**src/rtl/uart_tx_arbiter.sv**
```systemverilog
// Round-robin arbiter that shares one uart_tx between N_REQ byte producers,
// launching one frame at a time and guarding each frame with a watchdog.
module uart_tx_arbiter #(
   parameter int N_REQ          = 4,
   parameter int DATA_WIDTH     = 8,
   parameter int TIMEOUT_CYCLES = 16384,
   localparam int ID_W          = (N_REQ > 1) ? $clog2(N_REQ) : 1,
   localparam int CNT_W         = $clog2(TIMEOUT_CYCLES)
) (
   input  logic                        sysclk,
   input  logic                        rst_n,
   input  logic [N_REQ-1:0]            req_valid,
   input  logic [N_REQ*DATA_WIDTH-1:0] req_data,
   output logic [N_REQ-1:0]            req_ready,
   output logic                        o_tx_start,
   output logic [DATA_WIDTH-1:0]       o_tx_byte,
   input  logic                        i_tx_done,
   output logic                        busy,
   output logic [ID_W-1:0]             grant_id,
   output logic                        timeout_err,
   input  logic                        err_clr,
   output logic [1:0]                  dbg_state
);

   // Handshake: a byte moves on the rising edge where req_valid[i] & req_ready[i];
   // req_ready is one-hot, only ever asserted in IDLE, and a requester holds
   // req_data stable while its req_valid is high.

   typedef enum logic [1:0] {
      S_IDLE  = 2'd0,
      S_START = 2'd1,
      S_WAIT  = 2'd2
   } state_t;

   localparam logic [CNT_W-1:0] WD_LIMIT = CNT_W'(TIMEOUT_CYCLES - 1);

   state_t                  state;
   logic [ID_W-1:0]         last;
   logic [CNT_W-1:0]        wd_cnt;
   logic [ID_W-1:0]         winner;
   logic [ID_W-1:0]         cand;
   logic                    found;
   logic [DATA_WIDTH-1:0]   sel_byte;

   // Search starts just after the last winner so a held request waits at most N_REQ-1 grants.
   always_comb begin
      winner = last;
      cand   = last;
      found  = 1'b0;
      for (int k = 1; k <= N_REQ; k++) begin
         cand = ID_W'((int'(last) + k) % N_REQ);
         if (!found && req_valid[cand]) begin
            winner = cand;
            found  = 1'b1;
         end
      end
   end

   // Gated with rst_n so no strobe escapes while the block is held in reset.
   always_comb begin
      req_ready = '0;
      if (rst_n && state == S_IDLE && found) req_ready[winner] = 1'b1;
   end

   assign sel_byte  = req_data[winner*DATA_WIDTH +: DATA_WIDTH];
   assign dbg_state = state;

   always_ff @(posedge sysclk or negedge rst_n) begin
      if (!rst_n) begin
         state       <= S_IDLE;
         last        <= ID_W'(N_REQ - 1);
         wd_cnt      <= '0;
         o_tx_start  <= 1'b0;
         o_tx_byte   <= '0;
         busy        <= 1'b0;
         grant_id    <= '0;
         timeout_err <= 1'b0;
      end else begin
         o_tx_start <= 1'b0;
         if (err_clr) timeout_err <= 1'b0;
         case (state)
            S_IDLE: begin
               if (found) begin
                  o_tx_byte  <= sel_byte;
                  grant_id   <= winner;
                  last       <= winner;
                  o_tx_start <= 1'b1;
                  busy       <= 1'b1;
                  state      <= S_START;
               end
            end
            S_START: begin
               wd_cnt <= '0;
               state  <= S_WAIT;
            end
            S_WAIT: begin
               // Done has priority over an expiring watchdog in the same cycle.
               if (i_tx_done) begin
                  busy  <= 1'b0;
                  state <= S_IDLE;
               end else if (wd_cnt == WD_LIMIT) begin
                  timeout_err <= 1'b1;
                  busy        <= 1'b0;
                  state       <= S_IDLE;
               end else begin
                  wd_cnt <= wd_cnt + 1'b1;
               end
            end
            default: begin
               busy  <= 1'b0;
               state <= S_IDLE;
            end
         endcase
      end
   end

endmodule

```
**config.mk**
```make
export PLATFORM = asap7
export DESIGN_NAME = uart_tx_arbiter
export DESIGN_NICKNAME = d
export VERILOG_FILES = /design/src/rtl/uart_tx_arbiter.sv
export SDC_FILE = /design/constraint.sdc
export NUM_CORES = 1
export LEC_CHECK = 0
export BUFFER_PORTS_ARGS = -buffer_cell BUFx2_ASAP7_75t_R
export CAP_MARGIN = 20
export CORE_ASPECT_RATIO = 0.6
export CORE_MARGIN = 1
export CORE_UTILIZATION = 30
export CORNER = WC
export DETAILED_ROUTE_END_ITERATION = 8
export PLACE_DENSITY_LB_ADDON = 0.08
export SLEW_MARGIN = 10
export SYNTH_ARGS = -nofsm -noshare
export SYNTH_HDL_FRONTEND = slang
export SYNTH_SLANG_ARGS = --single-unit
```
**constraint.sdc**
```tcl
# times in ps, capacitances in fF
create_clock -name sysclk -period 570 [get_ports sysclk]
set_clock_uncertainty 5 [all_clocks]
set_input_delay 57 -clock sysclk [delete_from_list [all_inputs] [get_ports sysclk]]
set_output_delay 57 -clock sysclk [all_outputs]
set_load 2 [all_outputs]
```
# Yosys cells after proc, flatten, opt, wreduce, memory -nomap -nowiden
# Index checks and enable logic that the tools add are counted.
classes:
  n_addsub: 5
  magnitude_cmp: 6
  eq_ne: 7
  shifts: 1
  muxes: 36
  n_bitwise: 1
  reduce_logical: 15
op_table:
  columns: ["op", "n"]
  rows:
  - ["$shiftx 32x6->8", 1]
  - ["$mux 14", 2]
  - ["$pmux 14 s2", 1]
  - ["$mux 1", 18]
  - ["$lt 2x3->1 const B", 5]
  - ["$add 14x1->14 const B", 1]
  - ["$eq 14x14->1 const B", 1]
  - ["$mux 2", 7]
  - ["$bmux 1 s2", 4]
  - ["$logic_and 1x1->1", 6]
  - ["$ne 2x2->1 const B", 3]
  - ["$pmux 2 s3", 1]
  - ["$reduce_and 3->1", 2]
  - ["$add 2x1->2 const B", 2]
  - ["$add 2x2->2 const B", 2]
  - ["$mux 4", 1]
  - ["$reduce_and 2->1", 2]
  - ["$logic_not 1->1", 3]
  - ["$ne 3x3->1 const B", 1]
  - ["$pmux 1 s3", 1]
  - ["$demux 1 s2", 1]
  - ["$eq 2x1->1 const B", 1]
  - ["$eq 2x2->1 const B", 1]
  - ["$ge 2x1->1 const B", 1]
  - ["3 further kinds", 3]
word_totals:
  register_bits: 31
  input_bits: 40
  output_inout_bits: 19
  elab_cells: 79

# Longest topological paths before layout
# Gate-level depths: netlist (run 1).
logic_depth:
  word_depth: 18
  ltp_mapped: 8
  depth_no_buf: 6

# Least setup slack after synthesis (run 1)
# Ideal clock, no wire load.
synth_timing:
  path_type: "register to register"
  startpoint: "reg wd_cnt[12]"
  endpoint: "reg wd_cnt[10]"
  setup_time_ps: 33.2
  arrival_time_ps: 422.6
  setup_slack_ps: 109.1
  stages_incl_launch_ff: 7
  path_buffers: 0
  path_cell_list: "DFFASRHQNx1 > OR5x1 > OR4x2 > NAND3x2 > OR3x1 > XOR2x1 > AND2x4"
synth_between:
  elab_chain_cells: 3
synth_lines:
  columns: ["element", "line_no", "source"]
  rows:
  - ["start: declaration", "39", "logic [CNT_W-1:0] wd_cnt;"]
  - ["start signal: assignment", "106", "wd_cnt <= wd_cnt + 1'b1;"]
  - ["$eq 14x14->1", "101", "end else if (wd_cnt == WD_LIMIT) begin"]
  - ["$ne 2x2->1 (no line)", null, null]
  - ["$reduce_and 3->1 (no line)", null, null]
# Every way passes these cells.
# A chain may end at the register's enable or synchronous reset.

# Worst setup path in the final report (run 1)
layout_timing:
  startpoint: "reg last[0]"
  endpoint: "out req_ready[1]"
layout_between:
  elab_chain_cells: 18
layout_lines:
  columns: ["element", "line_no", "source"]
  rows:
  - ["start: declaration", "38", "logic [ID_W-1:0] last;"]
  - ["start signal: assignment", "71", "last <= ID_W'(N_REQ - 1);"]
  - ["start signal: assignment", "86", "last <= winner;"]
  - ["$add 2x1->2", "51", "cand = ID_W'((int'(last) + k) % N_REQ);"]
  - ["$bmux 1 s2", "52", "if (!found && req_valid[cand]) begin"]
  - ["$mux 1 (not written as such)", "52", null]
  - ["$mux 1", "52", null]
  - ["$logic_not 1->1", "52", null]
  - ["$logic_and 1x1->1", "52", null]
  - ["$mux 1", "52", null]
  - ["$logic_not 1->1", "52", null]
  - ["[2 not listed]", null, null]
  - ["$logic_not 1->1", "52", null]
  - ["$logic_and 1x1->1", "52", null]
  - ["$mux 2", "52", null]
  - ["$lt 2x3->1 (not written as such) or $ge 2x1->1 (tied branches)", "62", "if (rst_n && state == S_IDLE && found) req_ready[winner] = 1'b1;"]
  - ["$logic_and 1x1->1 (not written as such)", "62", null]
  - ["$mux 1 (not written as such)", "62", null]
  - ["$demux 1 s2", "62", null]
  - ["$mux 4 (*)", "62", null]
  - ["end: declaration", "14", "output logic [N_REQ-1:0] req_ready,"]
# Mark *: on every way between the ends. The rest lies on a longest branch, timed or not. The select of a mux whose other input is x is not followed.

==> summary.txt, run 1 <==
Logic synthesis
  • Biggest area consumer among synthesized cells: DFFASRHQNx1
  • YS warnings: 1
  • Synth top area cells: DFFASRHQNx1 (43%), AND2x2 (9.0%), AO21x1 (5.8%), AO221x1 (4.3%), INVx1 (4.2%)
  • Netlist cell types: 33
  • Ys async rst share: 100.0%
  • Cell count after synthesis: about 200
  • Sequential-to-total area share from yosys stat: 43.36%
  • Count leader, synth: DFFASRHQNx1
  • Most frequent cells after synthesis: DFFASRHQNx1 (31), AND2x2 (28), INVx1 (26)
  • Cell Area, Synth: 27.10 sq um
  • Synthesized area per cell: around 0.14 sq um
  • Synthesis-stage register bit count: 31
  • Synth top area share: 43.36%
  • Main flop type after synthesis: DFFASRHQNx1

Global routing
  • M3 Track Usage GR: a little over 9%
  • Global-route wire length before repair: 1.002 mm
  • Gr ovfl total: 0
  • M2 Usage GRT: between 10% and 20%
  • GRT Overall Usage: under 10%
  • Largest net degree at the start of global routing: 31
  • Vias in the first global route: around 2100
  • Most utilized layer in the global route result: M2
  • M4 global-route usage: 2.513%

STA
  • Slew HR: about a third
  • Fmax: 1.873 GHz
  • Post-route setup TNS: 0 ps
  • Slew @ Worst Pin: approximately 220 ps
  • Fin. max-slew vios: 0
  • # setup viols final: 0
  • Final Cycle Share: about 94%
  • Min Tclk post-route: 533.8 ps
  • RSZ-0062 raised after global routing: false
  • Final Hold Viols: 0

Routing
  • WL/cell: roughly 1.8 um
  • First-pass iteration count of the detailed router: 3
  • Final ANT Viol Nets: 0
  • DR vias/cell: between 6 and 7
  • Vias: 2179
  • First-iteration detailed-routing DRC count: 26
  • # DRC: 0
  • Routed WL: 619 um

Cells and area
  • Ant diodes: 0
  • Final-layout fill cell count: ~470
  • Nets@finish: 332
  • Util after Layout: 40.71%
  • Area grow syn2layout: 28.67%
  • Proportion of layout cells with a drive suffix above 1: roughly two fifths
  • Final Cell Area: 34.88 sq um

Critical path
  • Worst path max stage delay: approximately 120 ps
  • Critical Path AT: approximately 470 ps
  • Buf+Inv Stages, Crit Path: 1
  • CP Max Fanout: 18
  • Critical-path cell list: NAND2x1 > OA211x2 > OAI21x1 > AND3x1 > BUFx2
  • Slowest cell on crit path: DFFASRHQNx1
  • Critical Path RT: about 500 ps
  • CP endpoint kind: primary output
  • CP Launch Type: register
  • Setup CP Type: reg -> out
  • CP top delay family: compound AO/OA/AOI/OAI gates

Power and ir drop
  • Power Density: around 6700 nW/um^2
  • Cell leakage power: 347.0 nW
  • VDD IR max: about 0.0014 V

Hold path
  • Hold crit path type: in -> async

CTS
  • CTS clock-pin slew for the worst setup and hold paths: roughly 31 ps
  • CTS HTree Levels: 2
  • Clk sinks: 31
  • Clock Path Buffers: 2
  • CTS tree: built
  • Root Buffer: BUFx4
  • Worst-Skew Late Latency: slightly below 80 ps
  • CTS buffer count: 5
  • Post_cts resized: 0

Floorplan
  • Chip width: roughly 14 um
  • I/O pin total: just under 60
  • Core area: roughly 86 sq um
  • Initial core utilization: 31.64%
  • Rows: 26
  • Die Ht: about 9.4 um
  • Die area: 133.6 sq um

Status
  • Status: complete, no violations

Placement
  • Post-detail-place hpwl: 480.8 um
  • Dpl cell area: about 34 sq um
  • RePlAce Congestion: roughly 0.52
  • # port buffers: slightly below 60

Run
  • Max cap viols: 0
[state kept, by name, indices dropped and copies added, names as in the netlist]
register,cells
wd_cnt,14
o_tx_byte,8
dbg_state,2
grant_id,2
last,2
busy,1
o_tx_start,1
timeout_err,1
[path summary, 6_finish.rpt]
path | start | slack (ps) | cells after the start | endpoint
max | last[0] | 36 | 5 | req_ready[1]
min | rst_n | 21 | 3 | o_tx_byte[1]
max reg2reg | wd_cnt[4] | 78 | 6 | wd_cnt[5]
min reg2reg | timeout_err | 78 | 1 | timeout_err
max in group asynchronous | rst_n | 380 | 3 | last[1]
min in group sysclk | err_clr | 25 | 4 | timeout_err
[worst min-delay path, stage by stage]
cell,delay [ps]
BUFx2,19
BUFx2,34
BUFx2,34
[placed cells by master, fill, tap and decap left out, drive strengths merged]
master,instances
AND2,29
AND3,9
AND4,2
AO21,18
AO22,1
AO221,8
AOI21,2
AOI211,1
AOI221,1
BUF,74
DFFASRHQN,31
INV,27
NAND2,10
NAND3,1
NOR2,11
OA21,8
OA211,3
OAI21,3
OR2,1
OR3,9
OR4,5
OR5,3
TIEHI,31
XNOR2,4
XOR2,1
[repair_timing]
item                       4_1_cts  5_1_grt
setup buffers                    0        1
hold buffers                     3        1
hold endpoints to repair         2        1
setup endpoints to repair        0        2
[per-layer routing]
layer | part of all wire, % | routed length [um] | up-vias
M7 | 0 | 0 | -
M6 | 0 | 0 | 0
M5 | 6.9 | 43 | 0
M4 | 6.9 | 43 | 56
M3 | 39 | 239 | 112
M2 | 47 | 292 | 1192
M1 | - | - | 819
[metrics by stage]
step | worst slack (ps) | power [mW] | instances | hold WS (ps)
floorplan | 109.1 | 0.1693 | 227 | 9.158
global placement | 82.22 | 0.1970 | 332 | 49.94
detailed placement | 81.93 | 0.1958 | 332 | 49.96
CTS | 14.88 | 0.2342 | 343 | 1.593
global route | 10.22 | 0.2447 | 345 | 18.44
finish | 36.15 | 0.2327 | 345 | 21.19
[area by class of cell]
class	instances	area [sq um]	area share [%]
Multi-Input combinational cell	130	13.38	38.38
Timing Repair Buffer	66	4.811	13.80
Clock buffer	8	0.8602	2.467
Inverter	27	1.196	3.428
Sequential cell	31	11.75	33.70
Tie cell	31	1.356	3.888
Tap cell	52	1.516	4.348
[report_power, final]
group / switching (mW) / internal, mW / total (mW)
logic: 0.0657 / 0.0576 / 0.124
clock network: 0.0171 / 0.0207 / 0.0378
registers: 0.00994 / 0.0613 / 0.0713
total: 0.0927 / 0.140 / 0.233
[cells by family after synthesis]
logic type / count (synthesis) / share of synthesized area, %
AOI/OAI and AO/OA: 45 / 18.45
and+or+nand+nor: 80 / 27.81
xor gates and xnor gates: 5 / 3.120
buffers and inverters: 35 / 7.101
DFF: 31 / 43.36
other: 1 / 0.1614
Note: power is estimated with default switching activity, not from simulation.
==> run 2: changes to the inputs <==
--- a/config.mk
+++ b/config.mk
@@ -7,10 +7,10 @@
 export LEC_CHECK = 0
 export BUFFER_PORTS_ARGS = -buffer_cell BUFx2_ASAP7_75t_R
 export CAP_MARGIN = 20
-export CORE_ASPECT_RATIO = 0.6
 export CORE_MARGIN = 1
 export CORE_UTILIZATION = 30
 export CORNER = WC
+export CTS_BUF_LIST = BUFx4_ASAP7_75t_R BUFx8_ASAP7_75t_R
 export DETAILED_ROUTE_END_ITERATION = 8
 export PLACE_DENSITY_LB_ADDON = 0.08
 export SLEW_MARGIN = 10
==> summary.txt, run 2 (same netlist as run 1, synthesis figures left out) <==
Status
  • Status: complete, no violations

STA
  • Slew HR: about 42%
  • Fin. max-slew vios: 0
  • RSZ-0062 raised after global routing: false
  • Final Cycle Share: between 90% and 100%
  • Final Hold Viols: 0
  • Min Tclk post-route: around 530 ps
  • # setup viols final: 0
  • Slew @ Worst Pin: about 190 ps
  • Post-route setup TNS: 0 ps
  • Fmax: about 1.9 GHz

Global routing
  • Vias in the first global route: a little over 2000
  • GRT Overall Usage: 5.368%
  • Gr ovfl total: 0
  • Most utilized layer in the global route result: M2
  • M2 Usage GRT: a little under an eighth
  • Largest net degree at the start of global routing: 20
  • M4 global-route usage: around 1.8%
  • Global-route wire length before repair: approximately 900 um
  • M3 Track Usage GR: between 9 and 10%

Placement
  • # port buffers: 58
  • Dpl cell area: 34.12 sq um
  • Placed insts: roughly 350
  • RePlAce Congestion: about 0.52
  • Post-detail-place hpwl: 455.8 um

Critical path
  • Worst path max stage delay: 117 ps
  • Slowest cell on crit path: DFFASRHQNx1
  • CP Max Fanout: 18
  • Critical Path AT: 466 ps
  • Critical-path cell list: NAND2x1 > OA211x2 > OAI21x1 > AND3x1 > BUFx2
  • CP Launch Type: register
  • R2R Setup Slk: approximately 90 ps
  • CP endpoint kind: primary output
  • Critical Path RT: 508 ps
  • CP top delay family: compound AO/OA/AOI/OAI gates
  • Setup CP Type: reg -> out
  • Buf+Inv Stages, Crit Path: 1

Cells and area
  • Final-layout fill cell count: ~500
  • Register name with the most flops: wd_cnt
  • Largest regs: wd_cnt (14), o_tx_byte (8)
  • Most frequent cells in the layout: BUFx2 (63), DFFASRHQNx1 (31), TIEHIx1 (31)
  • Final Cell Area: roughly 35 sq um
  • Most common cell after layout, fill and taps aside: BUFx2
  • Nets@finish: approximately 330
  • Ant diodes: 0
  • Finished Layout Cells: around 360
  • Area grow syn2layout: 29.16%
  • Proportion of layout cells with a drive suffix above 1: 41.18%
  • Max reg flops: 14

Power and ir drop
  • Cell leakage power: about 340 nW
  • Power Density: ~6500 nW/um^2
  • VDD IR max: approximately 0.0017 V

CTS
  • CTS clock-pin slew for the worst setup and hold paths: between 20 and 30 ps
  • Root Buffer: BUFx4
  • Post-CTS Setup Inserts: 0
  • Clock Path Buffers: 2
  • CTS tree: built
  • CTS HTree Levels: 2
  • Worst-Skew Late Latency: around 76 ps
  • CTS buffer count: 5
  • Clk sinks: 31

Routing
  • WL M3: 253 um
  • DR WL M4: 30 um
  • # DRC: 0
  • First-pass iteration count of the detailed router: 4
  • Final ANT Viol Nets: 0
  • M2 wire length: roughly 230 um
  • First-iteration detailed-routing DRC count: 43
  • Routed WL: about 570 um
  • Vias: approximately 2100
  • DR vias/cell: roughly 5.8
  • WL/cell: 1.605 um

Run
  • Max cap viols: 0

Floorplan
  • Die area: between 100 and 150 sq um
  • Core area: between 80 and 90 sq um
  • Rows: 34
  • Die Ht: between 10 and 15 um
  • Chip width: 11.51 um
  • I/O pin total: just under 60
  • Initial core utilization: roughly 31%

Hold path
  • Hold crit path type: in -> reg
## run 2: cell types whose count changed in the layout (fill, tap and decap cells not counted)
cell and change:
BUFx2 -5, INVx2 +1, BUFx10 -1, BUFx8 +1
## run 2: path summary, 6_finish.rpt
kind,depth (start not counted),from,to
max,5,last[0],req_ready[3]
min,3,err_clr,timeout_err
max reg2reg,6,wd_cnt[3],wd_cnt[10]
min reg2reg,1,timeout_err,timeout_err
max in group asynchronous,3,rst_n,wd_cnt[8]
min in group asynchronous,2,rst_n,wd_cnt[0]
## run 2: per-stage QoR
stage | hold WS, ps | setup slack (ps) | utilization [%] | total power, mW
detailed placement | 68.23 | 91.71 | 39.33 | 0.1959
global placement | 68.53 | 96.06 | 39.33 | 0.1958
floorplan | 9.158 | 109.1 | - | 0.1693
global route | 3.182 | 16.75 | 40.35 | 0.2386
CTS | 4.215 | 32.39 | 40.35 | 0.2299
finish | 5.729 | 42.21 | 40.35 | 0.2262
## run 2: final cells by class
class                      count  area, sq um  share of cell area (%)
clock buffer                   6       0.6853                   1.958
sequential                    31        11.75                   33.57
multi-input combinational    130        13.38                   38.23
clock inverter                 1      0.05832                  0.1666
timing repair buffer          63        4.593                   13.12
tap                           68        1.983                   5.664
tie                           31        1.356                   3.873
inverter                      27        1.196                   3.415
## run 2: power breakdown
group	internal (mW)	switching [mW]	total [mW]
sequential	0.0613	0.0119	0.0732
clock	0.0173	0.0162	0.0336
combinational	0.0570	0.0622	0.119
## run 2: repair_timing
item / in CTS / in global routing
gates resized for setup: 0 / 0
hold endpoints to repair: 13 / 0
hold buffers: 2 / 0
## run 2: metal layers
| layer | share of wire (%) | vias up |
|---|---|---|
| M1 | - | 810 |
| M2 | 40 | 1123 |
| M3 | 44 | 88 |
| M4 | 5.2 | 48 |
| M5 | 9.9 | 0 |
| M6 | 0 | 0 |
| M7 | 0 | - |
## run 2: worst min-delay path, delay by kind of cell
kind	cells	cell delay, ps
AOI/OAI and AO/OA	1	12
buffers and inverters	2	44
==> run 3: changes to the inputs <==
--- a/config.mk
+++ b/config.mk
@@ -5,6 +5,7 @@
 export SDC_FILE = /design/constraint.sdc
 export NUM_CORES = 1
 export LEC_CHECK = 0
+export ABC_AREA = 1
 export BUFFER_PORTS_ARGS = -buffer_cell BUFx2_ASAP7_75t_R
 export CAP_MARGIN = 20
 export CORE_MARGIN = 1
==> summary.txt, run 3 <==
Floorplan
  • I/O pin total: between 50 and 60
  • Initial core utilization: 30.49%
  • Rows: 41
  • Die Ht: 13.19 um
  • Die area: 173.9 sq um
  • Core area: roughly 120 sq um
  • Chip width: ~13 um

Global routing
  • Most utilized layer in the global route result: M2
  • M4 global-route usage: 1.514%
  • M3 Track Usage GR: 11.47%
  • M2 Usage GRT: ~14%
  • Global-route wire length before repair: 1.326 mm
  • Vias in the first global route: 2757
  • Gr ovfl total: 0
  • GRT Overall Usage: under 10%
  • Largest net degree at the start of global routing: 27

Placement
  • Post-detail-place hpwl: between 600 and 700 um
  • Dpl cell area: 44.95 sq um
  • Placed insts: between 400 and 500
  • # port buffers: 58
  • RePlAce Congestion: around 0.53

Logic synthesis
  • Synth top area share: 31.30%
  • Cell count after synthesis: ~300
  • YS warnings: 1
  • Synthesis-stage register bit count: 31
  • Cell Area, Synth: ~38 sq um
  • Most frequent cells after synthesis: INVx1 (47), DFFASRHQNx1 (31), AOI21x1 (29)
  • Synth top area cells: DFFASRHQNx1 (31%), AOI21x1 (9.0%), OAI21x1 (8.4%), NOR2x1 (5.8%), INVx1 (5.5%)
  • Synthesized area per cell: 0.1264 sq um
  • Count leader, synth: INVx1
  • Netlist cell types: 33
  • Ys async rst share: 100.0%
  • Sequential-to-total area share from yosys stat: between 30% and 40%
  • Main flop type after synthesis: DFFASRHQNx1
  • Biggest area consumer among synthesized cells: DFFASRHQNx1

Critical path
  • Setup CP Type: reg -> out
  • Critical Path AT: 524 ps
  • Critical Path RT: 508 ps
  • CP Launch Type: register
  • CP Max Fanout: 7
  • CP endpoint kind: primary output

Power and ir drop
  • Power Density: 9741 nW/um^2
  • Cell leakage power: 489.9 nW
  • VDD IR max: between 0.003 and 0.004 V

Cells and area
  • Finished Layout Cells: 496
  • Max reg flops: 14
  • Most frequent cells in the layout: BUFx2 (78), INVx1 (46), DFFASRHQNx1 (31), TIEHIx1 (31), AOI21x1 (29)
  • Largest regs: wd_cnt (14), o_tx_byte (8)
  • Final-layout fill cell count: ~680
  • Proportion of layout cells with a drive suffix above 1: roughly two fifths
  • Area grow syn2layout: 28.11%
  • Register name with the most flops: wd_cnt
  • Ant diodes: 0
  • Nets@finish: between 400 and 500
  • Most common cell after layout, fill and taps aside: BUFx2
  • Final Cell Area: about 48 sq um
  • Util after Layout: 39.06%

STA
  • Worst setup margin: -15.80 ps
  • Min Tclk post-route: slightly below 600 ps
  • RSZ-0062 raised after global routing: true
  • Fmax: roughly 1.7 GHz
  • # setup viols final: 4
  • Post-route setup TNS: -50.65 ps
  • Slew HR: 42.11%
  • Fin. max-slew vios: 0
  • Final Hold Viols: 0
  • Fin Hold WS: between 6 and 7 ps
  • Slew @ Worst Pin: between 150 and 200 ps
  • Final Cycle Share: 102.8%

Routing
  • WL/cell: about 1.6 um
  • First-pass iteration count of the detailed router: 2
  • Routed WL: about 800 um
  • Final ANT Viol Nets: 0
  • # DRC: 0
  • Vias: 2764
  • First-iteration detailed-routing DRC count: 21
  • DR vias/cell: approximately 5.6

CTS
  • CTS clock-pin slew for the worst setup and hold paths: 31 ps
  • Clock Path Buffers: 2
  • CTS HTree Levels: 2
  • CTS tree: built
  • Root Buffer: BUFx4
  • Worst-Skew Late Latency: between 70 and 80 ps
  • Clk sinks: 31
  • CTS buffer count: 5

Status
  • Status: complete, but fails checks
  • Violated checks: setup timing

Run
  • Max cap viols: 0

Hold path
  • Hold crit path type: in -> async
run 3: changes by cell type after synthesis, sizes merged, moves of 4 or more:
cell   before  now
AO21       18   11
AND3        9   18
OR3         9    1
NOR2       11   30
AOI21       2   29
NAND2      10   31
BUF         8   14
AO221       8    0
INV        27   52
OAI21       3   27
NAND3       1    9
AND2       29   25
run 3: path summary, 6_finish.rpt:
check,from,end,slack [ps],cells after the start
worst max-delay path,last[0],req_ready[1],-16,12
worst min-delay path,rst_n,o_tx_byte[2],6,2
worst max register to register,last[0],o_tx_byte[4],13,14
worst min register to register,wd_cnt[12],wd_cnt[12],79,1
max in group asynchronous,rst_n,last[0],422,2
min in group sysclk,err_clr,timeout_err,23,4
run 3: layout make-up:
type,instances,area [sq um],area share [%]
Clock buffer,6,0.6853,1.425
Clock inverter,2,0.1312,0.2728
Inverter,52,2.464,5.123
Multi-Input combinational cell,199,21.88,45.50
Sequential cell,31,11.75,24.43
Tap cell,82,2.391,4.971
Tie cell,31,1.356,2.819
Timing Repair Buffer,93,7.436,15.46
run 3: critical path, cell delays in order, from the launching register on:
cell	delay (ps)
DFFASRHQNx1	102
BUFx3	51
NAND2x1	34
NAND2x2	20
NAND2x2	26
INVx1	25
NOR2x2	22
OAI21x1	26
NAND2x2	29
INVx4	20
NOR2x2	20
AND3x1	39
BUFx3	30
run 3: timing repair:
action	CTS	global route
endpoints found under the setup margin	4	8
pin swaps	13	4
hold buffers	2	0
gates resized for setup	20	1
setup buffers	17	1
hold endpoints to repair	6	0
cloned	1	0
run 3: power by group:
| part | total (mW) | switching (mW) | internal (mW) |
|---|---|---|---|
| logic | 0.357 | 0.209 | 0.148 |
| registers | 0.0749 | 0.00885 | 0.0660 |
| clock network | 0.0362 | 0.0183 | 0.0179 |
run 3: cell families (layout without fill, tap and decap cells):
kind of cell | Yosys count | after routing | share of synthesized area, %
AOI/OAI and AO/OA | 74 | 74 | 22.02
DFF | 31 | 31 | 31.30
and+or+nand+nor | 119 | 119 | 32.74
other | 1 | 31 | 0.1165
buffers and inverters | 66 | 153 | 11.22
xor gates and xnor gates | 6 | 6 | 2.602
run 3: metal layers:
layer / up-vias / wire length, um
M2: 1489 / 345
M6: 0 / 0
M3: 96 / 377
M4: 42 / 31
M7: - / 0
M5: 0 / 43
M1: 1137 / -
run 3: metrics by stage:
step | power (mW) | setup slack, ps
6_report | 0.4685 | -15.80
5_1_grt | 0.4937 | -37.21
4_1_cts | 0.4745 | -17.89
3_5_place_dp | 0.4025 | 27.28
3_3_place_gp | 0.4034 | 27.16
2_1_floorplan | 0.3607 | 76.44
